$ cat config.mk
export PLATFORM = asap7
export DESIGN_NAME = io_event_queue
export DESIGN_NICKNAME = d
export VERILOG_FILES = /design/src/rtl/io_event_queue_pkg.sv /design/src/rtl/event_fifo_core.sv /design/src/rtl/io_event_queue.sv
export SDC_FILE = /design/constraint.sdc
export NUM_CORES = 1
export LEC_CHECK = 0
export BUFFER_PORTS_ARGS = -buffer_cell BUFx2_ASAP7_75t_R
export CORE_MARGIN = 1
export CORE_UTILIZATION = 35
export CORNER = TC
export CTS_CLUSTER_DIAMETER = 30
export DETAILED_ROUTE_END_ITERATION = 8
export GPL_TIMING_DRIVEN = 0
export HOLD_SLACK_MARGIN = 3.0
export SLEW_MARGIN = 0
export SYNTH_ARGS = -nofsm -noshare
export SYNTH_HDL_FRONTEND = slang
export SYNTH_HIERARCHICAL = 1
export SYNTH_MINIMUM_KEEP_SIZE = 0
export SYNTH_SLANG_ARGS = --single-unit
$ cat constraint.sdc
# times in ps, capacitances in fF
create_clock -name clk -period 1330 [get_ports clk]
set_input_delay 266 -clock clk [delete_from_list [all_inputs] [get_ports clk]]
set_output_delay 266 -clock clk [all_outputs]
set_load 1 [all_outputs]
$ cat src/rtl/io_event_queue_pkg.sv
// Shared definitions for the IO event queue: channel indices and width helpers.
package io_event_queue_pkg;

    // Channel bit positions for the front-panel event sources
    localparam int CH_CENTER   = 0;
    localparam int CH_NORTH    = 1;
    localparam int CH_EAST     = 2;
    localparam int CH_SOUTH    = 3;
    localparam int CH_WEST     = 4;
    localparam int CH_ROT_PUSH = 5;
    localparam int CH_ROT_EVT  = 6;
    localparam int CH_ROT_LEFT = 7;

    // One queue entry is {timestamp, channel bits}
    function automatic int entry_width(input int ts_w, input int num_ch);
        return ts_w + num_ch;
    endfunction

    // Occupancy needs one extra bit so that DEPTH itself is representable
    function automatic int level_width(input int depth);
        return $clog2(depth) + 1;
    endfunction

endpackage

$ cat src/rtl/event_fifo_core.sv
// First-word-fall-through FIFO: storage, wrapping pointers and occupancy.
module event_fifo_core
    import io_event_queue_pkg::*;
#(
    parameter int WIDTH = 24,
    parameter int DEPTH = 32,
    localparam int LVL_W = level_width(DEPTH),
    localparam int PTR_W = $clog2(DEPTH)
) (
    input  logic             clk,
    input  logic             rst,
    input  logic             wr_en_i,
    input  logic [WIDTH-1:0] wr_data_i,
    input  logic             rd_en_i,
    output logic [WIDTH-1:0] rd_data_o,
    output logic             empty_o,
    output logic             full_o,
    output logic [LVL_W-1:0] level_o
);

    logic [WIDTH-1:0] mem_q [DEPTH];
    logic [PTR_W-1:0] wr_ptr_q, wr_ptr_d;
    logic [PTR_W-1:0] rd_ptr_q, rd_ptr_d;
    logic [LVL_W-1:0] level_q, level_d;
    logic             rd_ok, wr_ok;

    assign empty_o   = (level_q == '0);
    assign full_o    = (level_q == LVL_W'(DEPTH));
    assign level_o   = level_q;
    assign rd_data_o = mem_q[rd_ptr_q];

    // A pop only counts when there is something to pop; a write into a full
    // queue is only accepted when the same-cycle pop frees a slot.
    assign rd_ok = rd_en_i && !empty_o;
    assign wr_ok = wr_en_i && (!full_o || rd_ok);

    // Next pointers (power-of-two depth, so natural wrap) and occupancy
    always_comb begin
        wr_ptr_d = wr_ptr_q;
        rd_ptr_d = rd_ptr_q;
        level_d  = level_q;
        if (wr_ok) wr_ptr_d = wr_ptr_q + PTR_W'(1);
        if (rd_ok) rd_ptr_d = rd_ptr_q + PTR_W'(1);
        case ({wr_ok, rd_ok})
            2'b10:   level_d = level_q + LVL_W'(1);
            2'b01:   level_d = level_q - LVL_W'(1);
            default: level_d = level_q;
        endcase
    end

    // Pointer and occupancy registers
    always_ff @(posedge clk) begin
        if (rst) begin
            wr_ptr_q <= '0;
            rd_ptr_q <= '0;
            level_q  <= '0;
        end else begin
            wr_ptr_q <= wr_ptr_d;
            rd_ptr_q <= rd_ptr_d;
            level_q  <= level_d;
        end
    end

    // Entry storage; contents are don't-care while empty, so no reset
    always_ff @(posedge clk) begin
        if (!rst && wr_ok) mem_q[wr_ptr_q] <= wr_data_i;
    end

endmodule

$ cat src/rtl/io_event_queue.sv
// Timestamped event queue: masks channel pulses, stamps them, queues them,
// and tracks entries lost to a full queue.
module io_event_queue
    import io_event_queue_pkg::*;
#(
    parameter int NUM_CH   = 8,
    parameter int DEPTH    = 32,
    parameter int TS_WIDTH = 16,
    parameter int DROP_W   = 8
) (
    input  logic                                      clk,
    input  logic                                      rst,
    input  logic [NUM_CH-1:0]                         ev_in,
    input  logic [NUM_CH-1:0]                         ev_mask,
    input  logic                                      rd_en,
    output logic [entry_width(TS_WIDTH, NUM_CH)-1:0]  dout,
    output logic                                      empty,
    output logic                                      full,
    output logic [level_width(DEPTH)-1:0]             level,
    output logic                                      overflow,
    output logic [DROP_W-1:0]                         drop_count,
    input  logic                                      clr_ovf
);

    localparam int EW = entry_width(TS_WIDTH, NUM_CH);

    logic [NUM_CH-1:0] ev_m;
    logic [EW-1:0]     cand;
    logic              enq, pop, drop;
    logic              ovf_q, ovf_d;
    logic [DROP_W-1:0] drop_q, drop_d;

    // All channels firing together share one entry
    assign ev_m = ev_in & ev_mask;
    assign enq  = |ev_m;

    generate
        if (TS_WIDTH > 0) begin : g_ts
            logic [TS_WIDTH-1:0] ts_q;
            // Free-running timestamp, wraps naturally
            always_ff @(posedge clk) begin
                if (rst) ts_q <= '0;
                else     ts_q <= ts_q + TS_WIDTH'(1);
            end
            assign cand = {ts_q, ev_m};
        end else begin : g_nots
            assign cand = ev_m;
        end
    endgenerate

    event_fifo_core #(
        .WIDTH (EW),
        .DEPTH (DEPTH)
    ) u_fifo (
        .clk       (clk),
        .rst       (rst),
        .wr_en_i   (enq),
        .wr_data_i (cand),
        .rd_en_i   (rd_en),
        .rd_data_o (dout),
        .empty_o   (empty),
        .full_o    (full),
        .level_o   (level)
    );

    // An entry is lost only when full and no same-cycle pop makes room
    assign pop  = rd_en && !empty;
    assign drop = enq && full && !pop;

    // Overflow bookkeeping; a clear wins over a same-cycle drop
    always_comb begin
        ovf_d  = ovf_q;
        drop_d = drop_q;
        if (clr_ovf) begin
            ovf_d  = 1'b0;
            drop_d = '0;
        end else if (drop) begin
            ovf_d = 1'b1;
            if (drop_q != '1) drop_d = drop_q + DROP_W'(1);
        end
    end

    // Overflow state registers
    always_ff @(posedge clk) begin
        if (rst) begin
            ovf_q  <= 1'b0;
            drop_q <= '0;
        end else begin
            ovf_q  <= ovf_d;
            drop_q <= drop_d;
        end
    end

    assign overflow   = ovf_q;
    assign drop_count = drop_q;

endmodule

$ cat asap7_excerpts/config.mk
# Some lines of asap7/config.mk
# A value set with ?= is a default, which the design's own settings replace.
export DONT_USE_CELLS          = *x1p*_ASAP7* *xp*_ASAP7*
export DONT_USE_CELLS          += SDF* ICG*
export IO_PLACER_H             ?= M4
export IO_PLACER_V             ?= M5
export PLACE_DENSITY ?= 0.60
export MIN_ROUTING_LAYER       ?= M2
export MIN_CLK_ROUTING_LAYER   ?= M4
export MAX_ROUTING_LAYER       ?= M7
$ cat asap7_excerpts/tech.lef
# Some lines of asap7/lef/asap7_tech_1x_201209.lef
LAYER M1
  TYPE ROUTING ;
  DIRECTION VERTICAL ;
  PITCH 0.036 ;
  WIDTH 0.018 ;
END M1
LAYER M2
  TYPE ROUTING ;
  DIRECTION HORIZONTAL ;
  WIDTH 0.018 ;
  PITCH 0.045 0.036 ;
END M2
LAYER M3
  TYPE ROUTING ;
  DIRECTION VERTICAL ;
  PITCH 0.036 ;
  WIDTH 0.018 ;
END M3
LAYER M4
  TYPE ROUTING ;
  DIRECTION HORIZONTAL ;
  PITCH 0.048 ;
  WIDTH 0.024 ;
END M4
LAYER M5
  TYPE ROUTING ;
  DIRECTION VERTICAL ;
  PITCH 0.048 ;
  WIDTH 0.024 ;
END M5
LAYER M6
  TYPE ROUTING ;
  DIRECTION HORIZONTAL ;
  PITCH 0.064 ;
  WIDTH 0.032 ;
END M6
LAYER M7
  TYPE ROUTING ;
  DIRECTION VERTICAL ;
  PITCH 0.064 ;
  WIDTH 0.032 ;
  TYPE ROUTING ;
  DIRECTION VERTICAL ;
END M7
# Some lines of asap7/lef/asap7sc7p5t_28_R_1x_220121a.lef
SITE asap7sc7p5t
  CLASS CORE ;
  SIZE 0.054 BY 0.270 ;
END asap7sc7p5t
$ cat asap7_excerpts/setRC.tcl
# Some lines of asap7/setRC.tcl
# Resistance in kohm and capacitance in fF, per um of wire. Final timing uses extracted values instead.
set_layer_rc -layer M2 -resistance 4.62311E-02 -capacitance 1.84542E-01
set_layer_rc -layer M3 -resistance 3.63251E-02 -capacitance 1.53955E-01
set_layer_rc -layer M4 -resistance 2.03083E-02 -capacitance 1.89434E-01
set_layer_rc -layer M5 -resistance 1.93005E-02 -capacitance 1.71593E-01
set_layer_rc -layer M6 -resistance 1.18619E-02 -capacitance 1.76146E-01
set_layer_rc -layer M7 -resistance 1.25311E-02 -capacitance 1.47030E-01
set_wire_rc -signal -resistance 3.23151E-02 -capacitance 1.73323E-01
set_wire_rc -clock -resistance 5.13971E-02 -capacitance 1.44549E-01
$ cat asap7_excerpts/cells.lib
/* An excerpt, not the whole library; the values are those that the flow read. It holds, for a
   selection of cell families, the type with the most total area after synthesis. Some cells of the
   worst setup path after synthesis are included. Some of that path's arcs have their delay table,
   in full. Where several tables fit an arc's edges, the slowest sets its delay; tables that set no
   delay on this path are left out. Further tables are examples, with their first few index points
   only. Units and nominal conditions, the same in each file, are given once. Other cells,
   attributes and tables are omitted. */
/* asap7/lib/NLDM/asap7sc7p5t_AO_RVT_TT_nldm_211120.lib.gz */
library (asap7sc7p5t_AO_RVT_TT_nldm_211120) {
  delay_model : table_lookup;
  capacitive_load_unit (1,ff);
  leakage_power_unit : "1pW";
  time_unit : "1ps";
  voltage_unit : "1V";
  nom_temperature : 25;
  nom_voltage : 0.7;
  operating_conditions (PVT_0P7V_25C) {
    process : 1;
    temperature : 25;
    voltage : 0.7;
  }
  lu_table_template (delay_template_7x7_x1) {
    variable_1 : input_net_transition;
    variable_2 : total_output_net_capacitance;
  }
  cell (AO22x1_ASAP7_75t_R) {
    area : 0.13122;
    pin (Y) {
      direction : output;
      function : "(A1 * A2) + (B1 * B2)";
      timing () {
        related_pin : "A1";
        timing_sense : positive_unate;
        timing_type : combinational;
        when : "(A2 * !B1 * B2)";
        cell_fall (delay_template_7x7_x1) {
          index_1 ("5, 10, 20, 40, 80, 160, 320");
          index_2 ("0.72, 1.44, 2.88, 5.76, 11.52, 23.04, 46.08");
          values ( \
            "25.182, 28.4891, 34.0497, 43.9993, 62.9433, 100.384, 175.075", \
            "26.6004, 29.9114, 35.4936, 45.4341, 64.3971, 101.834, 176.525", \
            "29.2917, 32.5972, 38.181, 48.128, 67.0873, 104.526, 179.221", \
            "34.2114, 37.5139, 43.1625, 53.1318, 72.094, 109.53, 184.222", \
            "41.7628, 45.2601, 51.0304, 61.1302, 80.1633, 117.626, 192.312", \
            "52.3665, 56.1478, 62.2291, 72.6179, 91.7043, 129.214, 203.906", \
            "67.7235, 71.9516, 78.4532, 89.1898, 108.472, 146.018, 220.746" \
          );
        }
      }
    }
    pin (A1) {
      direction : input;
      capacitance : 0.373286;
    }
    pin (A2) {
      direction : input;
      capacitance : 0.408576;
    }
    pin (B1) {
      direction : input;
      capacitance : 0.396932;
    }
    pin (B2) {
      direction : input;
      capacitance : 0.423442;
    }
  }
}
/* asap7/lib/NLDM/asap7sc7p5t_INVBUF_RVT_TT_nldm_220122.lib.gz */
library (asap7sc7p5t_INVBUF_RVT_TT_nldm_211120) {
  lu_table_template (delay_template_7x7_x1) {
    variable_1 : input_net_transition;
    variable_2 : total_output_net_capacitance;
  }
  cell (BUFx2_ASAP7_75t_R) {
    area : 0.0729;
    pin (Y) {
      direction : output;
      function : "A";
      timing () {
        related_pin : "A";
        timing_sense : positive_unate;
        timing_type : combinational;
        cell_fall (delay_template_7x7_x1) {
          index_1 ("5, 10, 20, 40, 80, 160, 320");
          index_2 ("1.44, 2.88, 5.76, 11.52, 23.04, 46.08, 92.16");
          values ( \
            "18.469, 21.5177, 26.7805, 36.4587, 55.2937, 92.8053, 167.651", \
            "20.1543, 23.2247, 28.4881, 38.1668, 57.0363, 94.5265, 169.396", \
            "23.8343, 26.8191, 32.0155, 41.7962, 60.6564, 98.2173, 173.081", \
            "30.2713, 33.4216, 38.7057, 48.4234, 67.1997, 104.667, 179.54", \
            "39.1506, 42.5447, 48.1008, 57.9234, 76.8625, 114.324, 189.127", \
            "51.4428, 55.2048, 61.1634, 71.2342, 90.1515, 127.804, 202.553", \
            "67.8243, 72.1925, 78.8022, 89.4095, 108.375, 145.638, 220.33" \
          );
        }
      }
    }
    pin (A) {
      direction : input;
      capacitance : 0.534279;
    }
  }
}
/* asap7/lib/NLDM/asap7sc7p5t_OA_RVT_TT_nldm_211120.lib.gz */
library (asap7sc7p5t_OA_RVT_TT_nldm_211120) {
  lu_table_template (delay_template_7x7_x1) {
    variable_1 : input_net_transition;
    variable_2 : total_output_net_capacitance;
  }
  cell (OA211x2_ASAP7_75t_R) {
    area : 0.11664;
    pin (Y) {
      direction : output;
      function : "(A1 * B * C) + (A2 * B * C)";
      timing () {
        related_pin : "A2";
        timing_sense : positive_unate;
        timing_type : combinational;
        cell_rise (delay_template_7x7_x1) {
          index_1 ("5, 10, 20, 40, 80, 160, 320");
          index_2 ("1.44, 2.88, 5.76, 11.52, 23.04, 46.08, 92.16");
          values ( \
            "25.6202, 29.7488, 36.6536, 48.8495, 71.9812, 117.597, 208.579", \
            "26.9436, 31.0814, 37.9788, 50.1807, 73.312, 118.939, 209.918", \
            "29.9906, 34.1595, 41.0495, 53.2659, 76.3967, 122.02, 213", \
            "35.6082, 39.7212, 46.6285, 58.8418, 81.9002, 127.527, 218.516", \
            "43.3734, 47.622, 54.6366, 67.0652, 90.2958, 135.911, 226.918", \
            "53.8112, 58.2052, 65.3006, 77.6609, 101.165, 146.851, 237.911", \
            "66.3498, 71.3217, 78.7288, 91.3359, 114.407, 160.049, 251.19" \
          );
        }
      }
    }
    pin (A1) {
      direction : input;
      capacitance : 0.488092;
    }
    pin (A2) {
      direction : input;
      capacitance : 0.516908;
    }
    pin (B) {
      direction : input;
      capacitance : 0.393812;
    }
    pin (C) {
      direction : input;
      capacitance : 0.404454;
    }
  }
  cell (OA21x2_ASAP7_75t_R) {
    area : 0.10206;
    leakage_power () {
      value : 177.822;
    }
    pin (Y) {
      direction : output;
      function : "(A1 * B) + (A2 * B)";
    }
    pin (A1) {
      direction : input;
      capacitance : 0.554684;
    }
    pin (A2) {
      direction : input;
      capacitance : 0.584891;
    }
    pin (B) {
      direction : input;
      capacitance : 0.572654;
    }
  }
}
/* asap7/lib/NLDM/asap7sc7p5t_SEQ_RVT_TT_nldm_220123.lib */
library (asap7sc7p5t_SEQ_RVT_TT_nldm_220123) {
  power_lut_template (passive_power_template_7x1) {
    variable_1 : input_transition_time;
  }
  cell (DFFHQNx1_ASAP7_75t_R) {
    area : 0.2916;
    leakage_power () {
      value : 229.737;
    }
    pin (QN) {
      direction : output;
      function : "IQN";
    }
    pin (CLK) {
      direction : input;
      capacitance : 0.474736;
      internal_power () {
        when : "(!D * !QN)";
        fall_power (passive_power_template_7x1) {
          index_1 ("5, 10, 20");
          values ( \
            "0.573837, 0.570405, 0.564506" \
          );
        }
      }
    }
    pin (D) {
      direction : input;
      capacitance : 0.558822;
    }
    ff (IQN,IQNN) {
      clocked_on : "CLK";
      next_state : "!D";
    }
  }
}
/* asap7/lib/NLDM/asap7sc7p5t_SIMPLE_RVT_TT_nldm_211120.lib.gz */
library (asap7sc7p5t_SIMPLE_RVT_TT_nldm_211120) {
  cell (NAND2x1_ASAP7_75t_R) {
    area : 0.08748;
    leakage_power () {
      value : 91.2355;
    }
    pin (Y) {
      direction : output;
      function : "(!A) + (!B)";
    }
    pin (A) {
      direction : input;
      capacitance : 0.990183;
    }
    pin (B) {
      direction : input;
      capacitance : 0.990331;
    }
  }
}
# Use of the excerpt's cells after synthesis
# synth_cells_by_type
lib_cell	n	total_area_um2
DFFHQNx1	814	237.362
NAND2x1	1017	88.967
OA21x2	533	54.398
OA211x2	395	46.073
BUFx2	300	21.870
AO22x1	3	0.394
types not in the excerpt (34)	1387	113.505
total	4449	562.569

# Slew, load and delay along the worst setup path after synthesis
# Ideal clock, no wire load.
# synth_path_start
kind	input-to-reg
input_arrival_ps	266.0
# synth_arcs
lib_cell	arc	edges	in_slew_ps	fanout	load_fF	arc_delay_ps
AO22x1	A1 -> Y	fall -> fall	0.0	1	0.51	22.8
OR5x1	E -> Y	fall -> fall	9.9	1	0.53	45.3
BUFx2	A -> Y	fall -> fall	14.8	4	3.80	26.6
BUFx6f	A -> Y	fall -> fall	17.3	12	9.94	25.3
BUFx2	A -> Y	fall -> fall	16.0	10	6.46	31.8
AOI211x1	B -> Y	fall -> rise	26.0	5	5.08	43.7
FAx1	CI -> CON	rise -> fall	73.8	3	2.06	42.0
OR3x1	C -> Y	fall -> fall	51.2	1	1.01	37.8
NOR2x1	B -> Y	fall -> rise	14.6	2	1.47	14.3
OA211x2	A2 -> Y	rise -> rise	27.0	1	0.57	29.4
AO21x2	B -> Y	rise -> rise	10.7	1	0.56	15.6
# synth_path_end
arrival_time_ps	600.7
t_required_ps	1313.0
slack_ps	712.3

==> out/results.tsv <==
stage	metric	value	unit
power_and_ir_drop	total power	2020	uW
power_and_ir_drop	Max IR drop VDD	1.28	mV
floorplan	# rows	148	
cells_and_area	antenna diode count	0	
floorplan	Initial Util	0.352	
sta	Final Hold Fails	0	
synth	share of the synthesized area in the top cell type	0.422	
power_and_ir_drop	Internal	1450	uW
clock_network	setup repair bufs after CTS	0	
synth	post-synthesis cell type count	40	
cells_and_area	Nets	4578	
synth	Yosys reg bits	814	
critical_path	WP data required	1064	ps
clock_network	Clock transition at path regs	18	ps
floorplan	die height	42.1	um
power_and_ir_drop	Clk network pwr share	0.290	
min_path	HP Class	register to register	
sta	final setup fails	0	
clock_network	Worst-Skew Late Latency	107	ps
clock_network	CTS sink count	814	
synth	sequential element share of the synthesized area	0.422	
place	I/O Buffers	60	
route	WL/cell	3.71	um
power_and_ir_drop	sw power	574	uW
global_routing	vias in the first global route	34300	
place	Detail Placement HPWL	13.6	mm
route	Vias	42300	
power_and_ir_drop	sequential power share	0.467	
synth	Mapped Area	563	um^2
power_and_ir_drop	Leak	0.545	uW
sta	final worst-path cycle share	0.597	
power_and_ir_drop	Comb pwr share	0.243	
floorplan	I/O pin count	61	
route	via/cell ratio	8.52	
sta	Max Freq	1260	MHz
sta	Tmin final	794	ps
route	WL final	18.4	mm
floorplan	Core ar.	1600	um^2
synth	syn_nets	4470	
cells_and_area	share of cells above drive strength 1	0.350	
clock_network	Hold Buf Count CTS	0	
clock_network	clk buf depth	3	
critical_path	Setup crit end kind	output pin	
route	DRC	0	
sta	Clock Skews	13.2	ps
clock_network	H-Tree Depth	2	
global_routing	GRT Util Overall	0.121	
floorplan	die width	42.1	um
power_and_ir_drop	Switching Share	0.284	
synth	syn avg cell area	0.126	um^2
cells_and_area	Syn-to-layout area delta	6.37	%
sta	RSZ-0062 raised after global routing	no	
power_and_ir_drop	Pwr Density	3380	nW/um^2
flow_run	Max Cap Viol	0	
synth	main area contributors after synthesis	DFFHQNx1, NAND2x1, OA21x2, OA211x2, BUFx2	
critical_path	crit start category	register	
clock_network	TritonCTS clock tree	done	
synth	largest area contributor in the netlist	DFFHQNx1	
critical_path	WP data arrival	528	ps
clock_network	CTS root buffer	BUFx8	
global_routing	global-route wire length before repair	24.7	mm
route	antenna viol nets, final	0	
clock_network	Num CTS Buffers	46	
floorplan	DIE AREA	1770	um^2
run_status	status	finished clean	
sta	relative slew slack	0.615	
global_routing	largest net degree at the start of global routing	25	
place	final RePlAce weighted congestion	0.672	
synth	Syn. warnings	33	
sta	Post-Route Setup TNS	0	ps
clock_network	Resized cells post-CTS	0	
route	drt initial violations	1011	
global_routing	overflow left after global routing	0	
synth	Syn Inst Count	4449	
sta	Slew @ Worst Pin	123	ps
route	drt first pass iters	6	
critical_path	CP max FO	10	
critical_path	Setup CP Type	register to output pin	
sta	Max Slew Vio Count	0	
-- cells in the final DEF, fill, tap and decap left out, drive strengths merged, types with 26 or more instances in the layout --
| cell | instances |
|---|---|
| AO33 | 45 |
| OA211 | 395 |
| BUF | 542 |
| NOR2 | 156 |
| DFFHQN | 814 |
| AND3 | 31 |
| OR3 | 231 |
| AO21 | 158 |
| INV | 445 |
| AND2 | 30 |
| OA21 | 533 |
| NAND2 | 1017 |
| OR2 | 26 |
| OAI21 | 108 |
-- path summary, 6_finish.rpt --
kind                                     startpoint                   to  slack (ps)  cells after the start
worst min-delay path            u_fifo/mem_q[14][6]  u_fifo/mem_q[14][6]          52                      1
worst min register to register  u_fifo/mem_q[14][6]  u_fifo/mem_q[14][6]          52                      1
worst max register to register    u_fifo/level_o[3]   u_fifo/mem_q[2][8]         954                      7
worst max-delay path                       register              dout[8]         536                      8
-- final cells by class --
type	instances	area [um^2]
clock buffers	70	19.4
repair buffers	60	4.37
clock inverters	13	1.18
well taps	371	10.8
inverters	432	18.9
flip-flops and latches	814	237
multi-input cells	2791	272
plain buffers	412	33.8
fillers	7671	1000
-- critical path: stages (launching register included) --
cell,delay (ps)
DFFHQNx1,54
INVx1,50
BUFx2,62
BUFx2,49
OA211x2,50
OR3x1,43
AO33x2,45
OR2x2,28
BUFx2,22
-- synthesized netlist by cell type --
| cell type | number |
|---|---|
| OR2x2 | 25 |
| OA21x2 | 533 |
| AND4x1 | 9 |
| AND3x2 | 1 |
| OR2x4 | 1 |
| BUFx3 | 68 |
| XOR2x2 | 2 |
| FAx1 | 1 |
| OAI21x1 | 108 |
| OR3x1 | 231 |
| AND3x4 | 1 |
| OR4x1 | 11 |
| AO21x2 | 1 |
| AND2x2 | 30 |
| BUFx12f | 1 |
| AO32x1 | 1 |
| NAND3x1 | 3 |
| NAND2x1 | 1017 |
| INVx2 | 1 |
| DFFHQNx1 | 814 |
| OR4x2 | 4 |
| XNOR2x2 | 6 |
| AND5x1 | 3 |
| AND5x2 | 1 |
| AO31x2 | 5 |
| NOR3x1 | 1 |
| AO33x2 | 45 |
| BUFx2 | 300 |
| BUFx4f | 18 |
| AO22x1 | 3 |
| OA211x2 | 395 |
| AO21x1 | 157 |
| AOI211x1 | 1 |
| OA221x2 | 1 |
| INVx1 | 431 |
| NOR2x1 | 156 |
| AND3x1 | 29 |
| BUFx6f | 25 |
| OR5x1 | 6 |
| AOI21x1 | 3 |
-- flip-flops by register name (all words and copies together), names as in the netlist, named ones only --
name,count
u_fifo/level_o,6
overflow,1
u_fifo/rd_ptr_q,5
u_fifo/mem_q,768
u_fifo/wr_ptr_q,5
drop_count,8
g_ts.ts_q,16
-- through the flow --
| stage | util | setup WS [ps] | hold slack (ps) | std cells | cell area [um^2] |
|---|---|---|---|---|---|
| 2_1_floorplan | - | 712 | 50.3 | 4449 | 563 |
| 3_3_place_gp | 0.361 | 612 | 51.4 | 4880 | 578 |
| 3_5_place_dp | 0.361 | 613 | 51.9 | 4880 | 578 |
| 4_1_cts | 0.374 | 539 | 51.9 | 4963 | 598 |
| 5_1_grt | 0.374 | 528 | 52.6 | 4963 | 598 |
| 6_report | 0.374 | 536 | 51.7 | 4963 | 598 |
-- power groups by stage --
stage | combinational [uW] | sequential [uW] | clock [uW]
after floorplan | 393 | 960 | 0
after global placement | 479 | 967 | 0
after detailed placement | 480 | 967 | 0
after CTS | 482 | 945 | 587
after global routing | 504 | 948 | 607
final | 491 | 944 | 586
-- kinds of logic after synthesis --
| kind of cell | after synthesis | share of synthesized area |
|---|---|---|
| adders and majority gates | 1 | 0.000363 |
| DFF | 814 | 0.422 |
| xor gates and xnor gates | 8 | 0.00228 |
| AOI/OAI and AO/OA | 1253 | 0.242 |
| buffers and inverters | 844 | 0.0937 |
| and+or+nand+nor | 1529 | 0.240 |
-- metal layers --
layer	track usage	wire [um]	vias to the layer above
M5	0.0268	589	6
M3	0.233	8370	3156
M6	0	7	0
M4	0.0472	2550	273
M7	0	0	-
M2	0.284	6900	24000
M1	-	-	14900
Note: power is estimated with default switching activity, not from simulation.
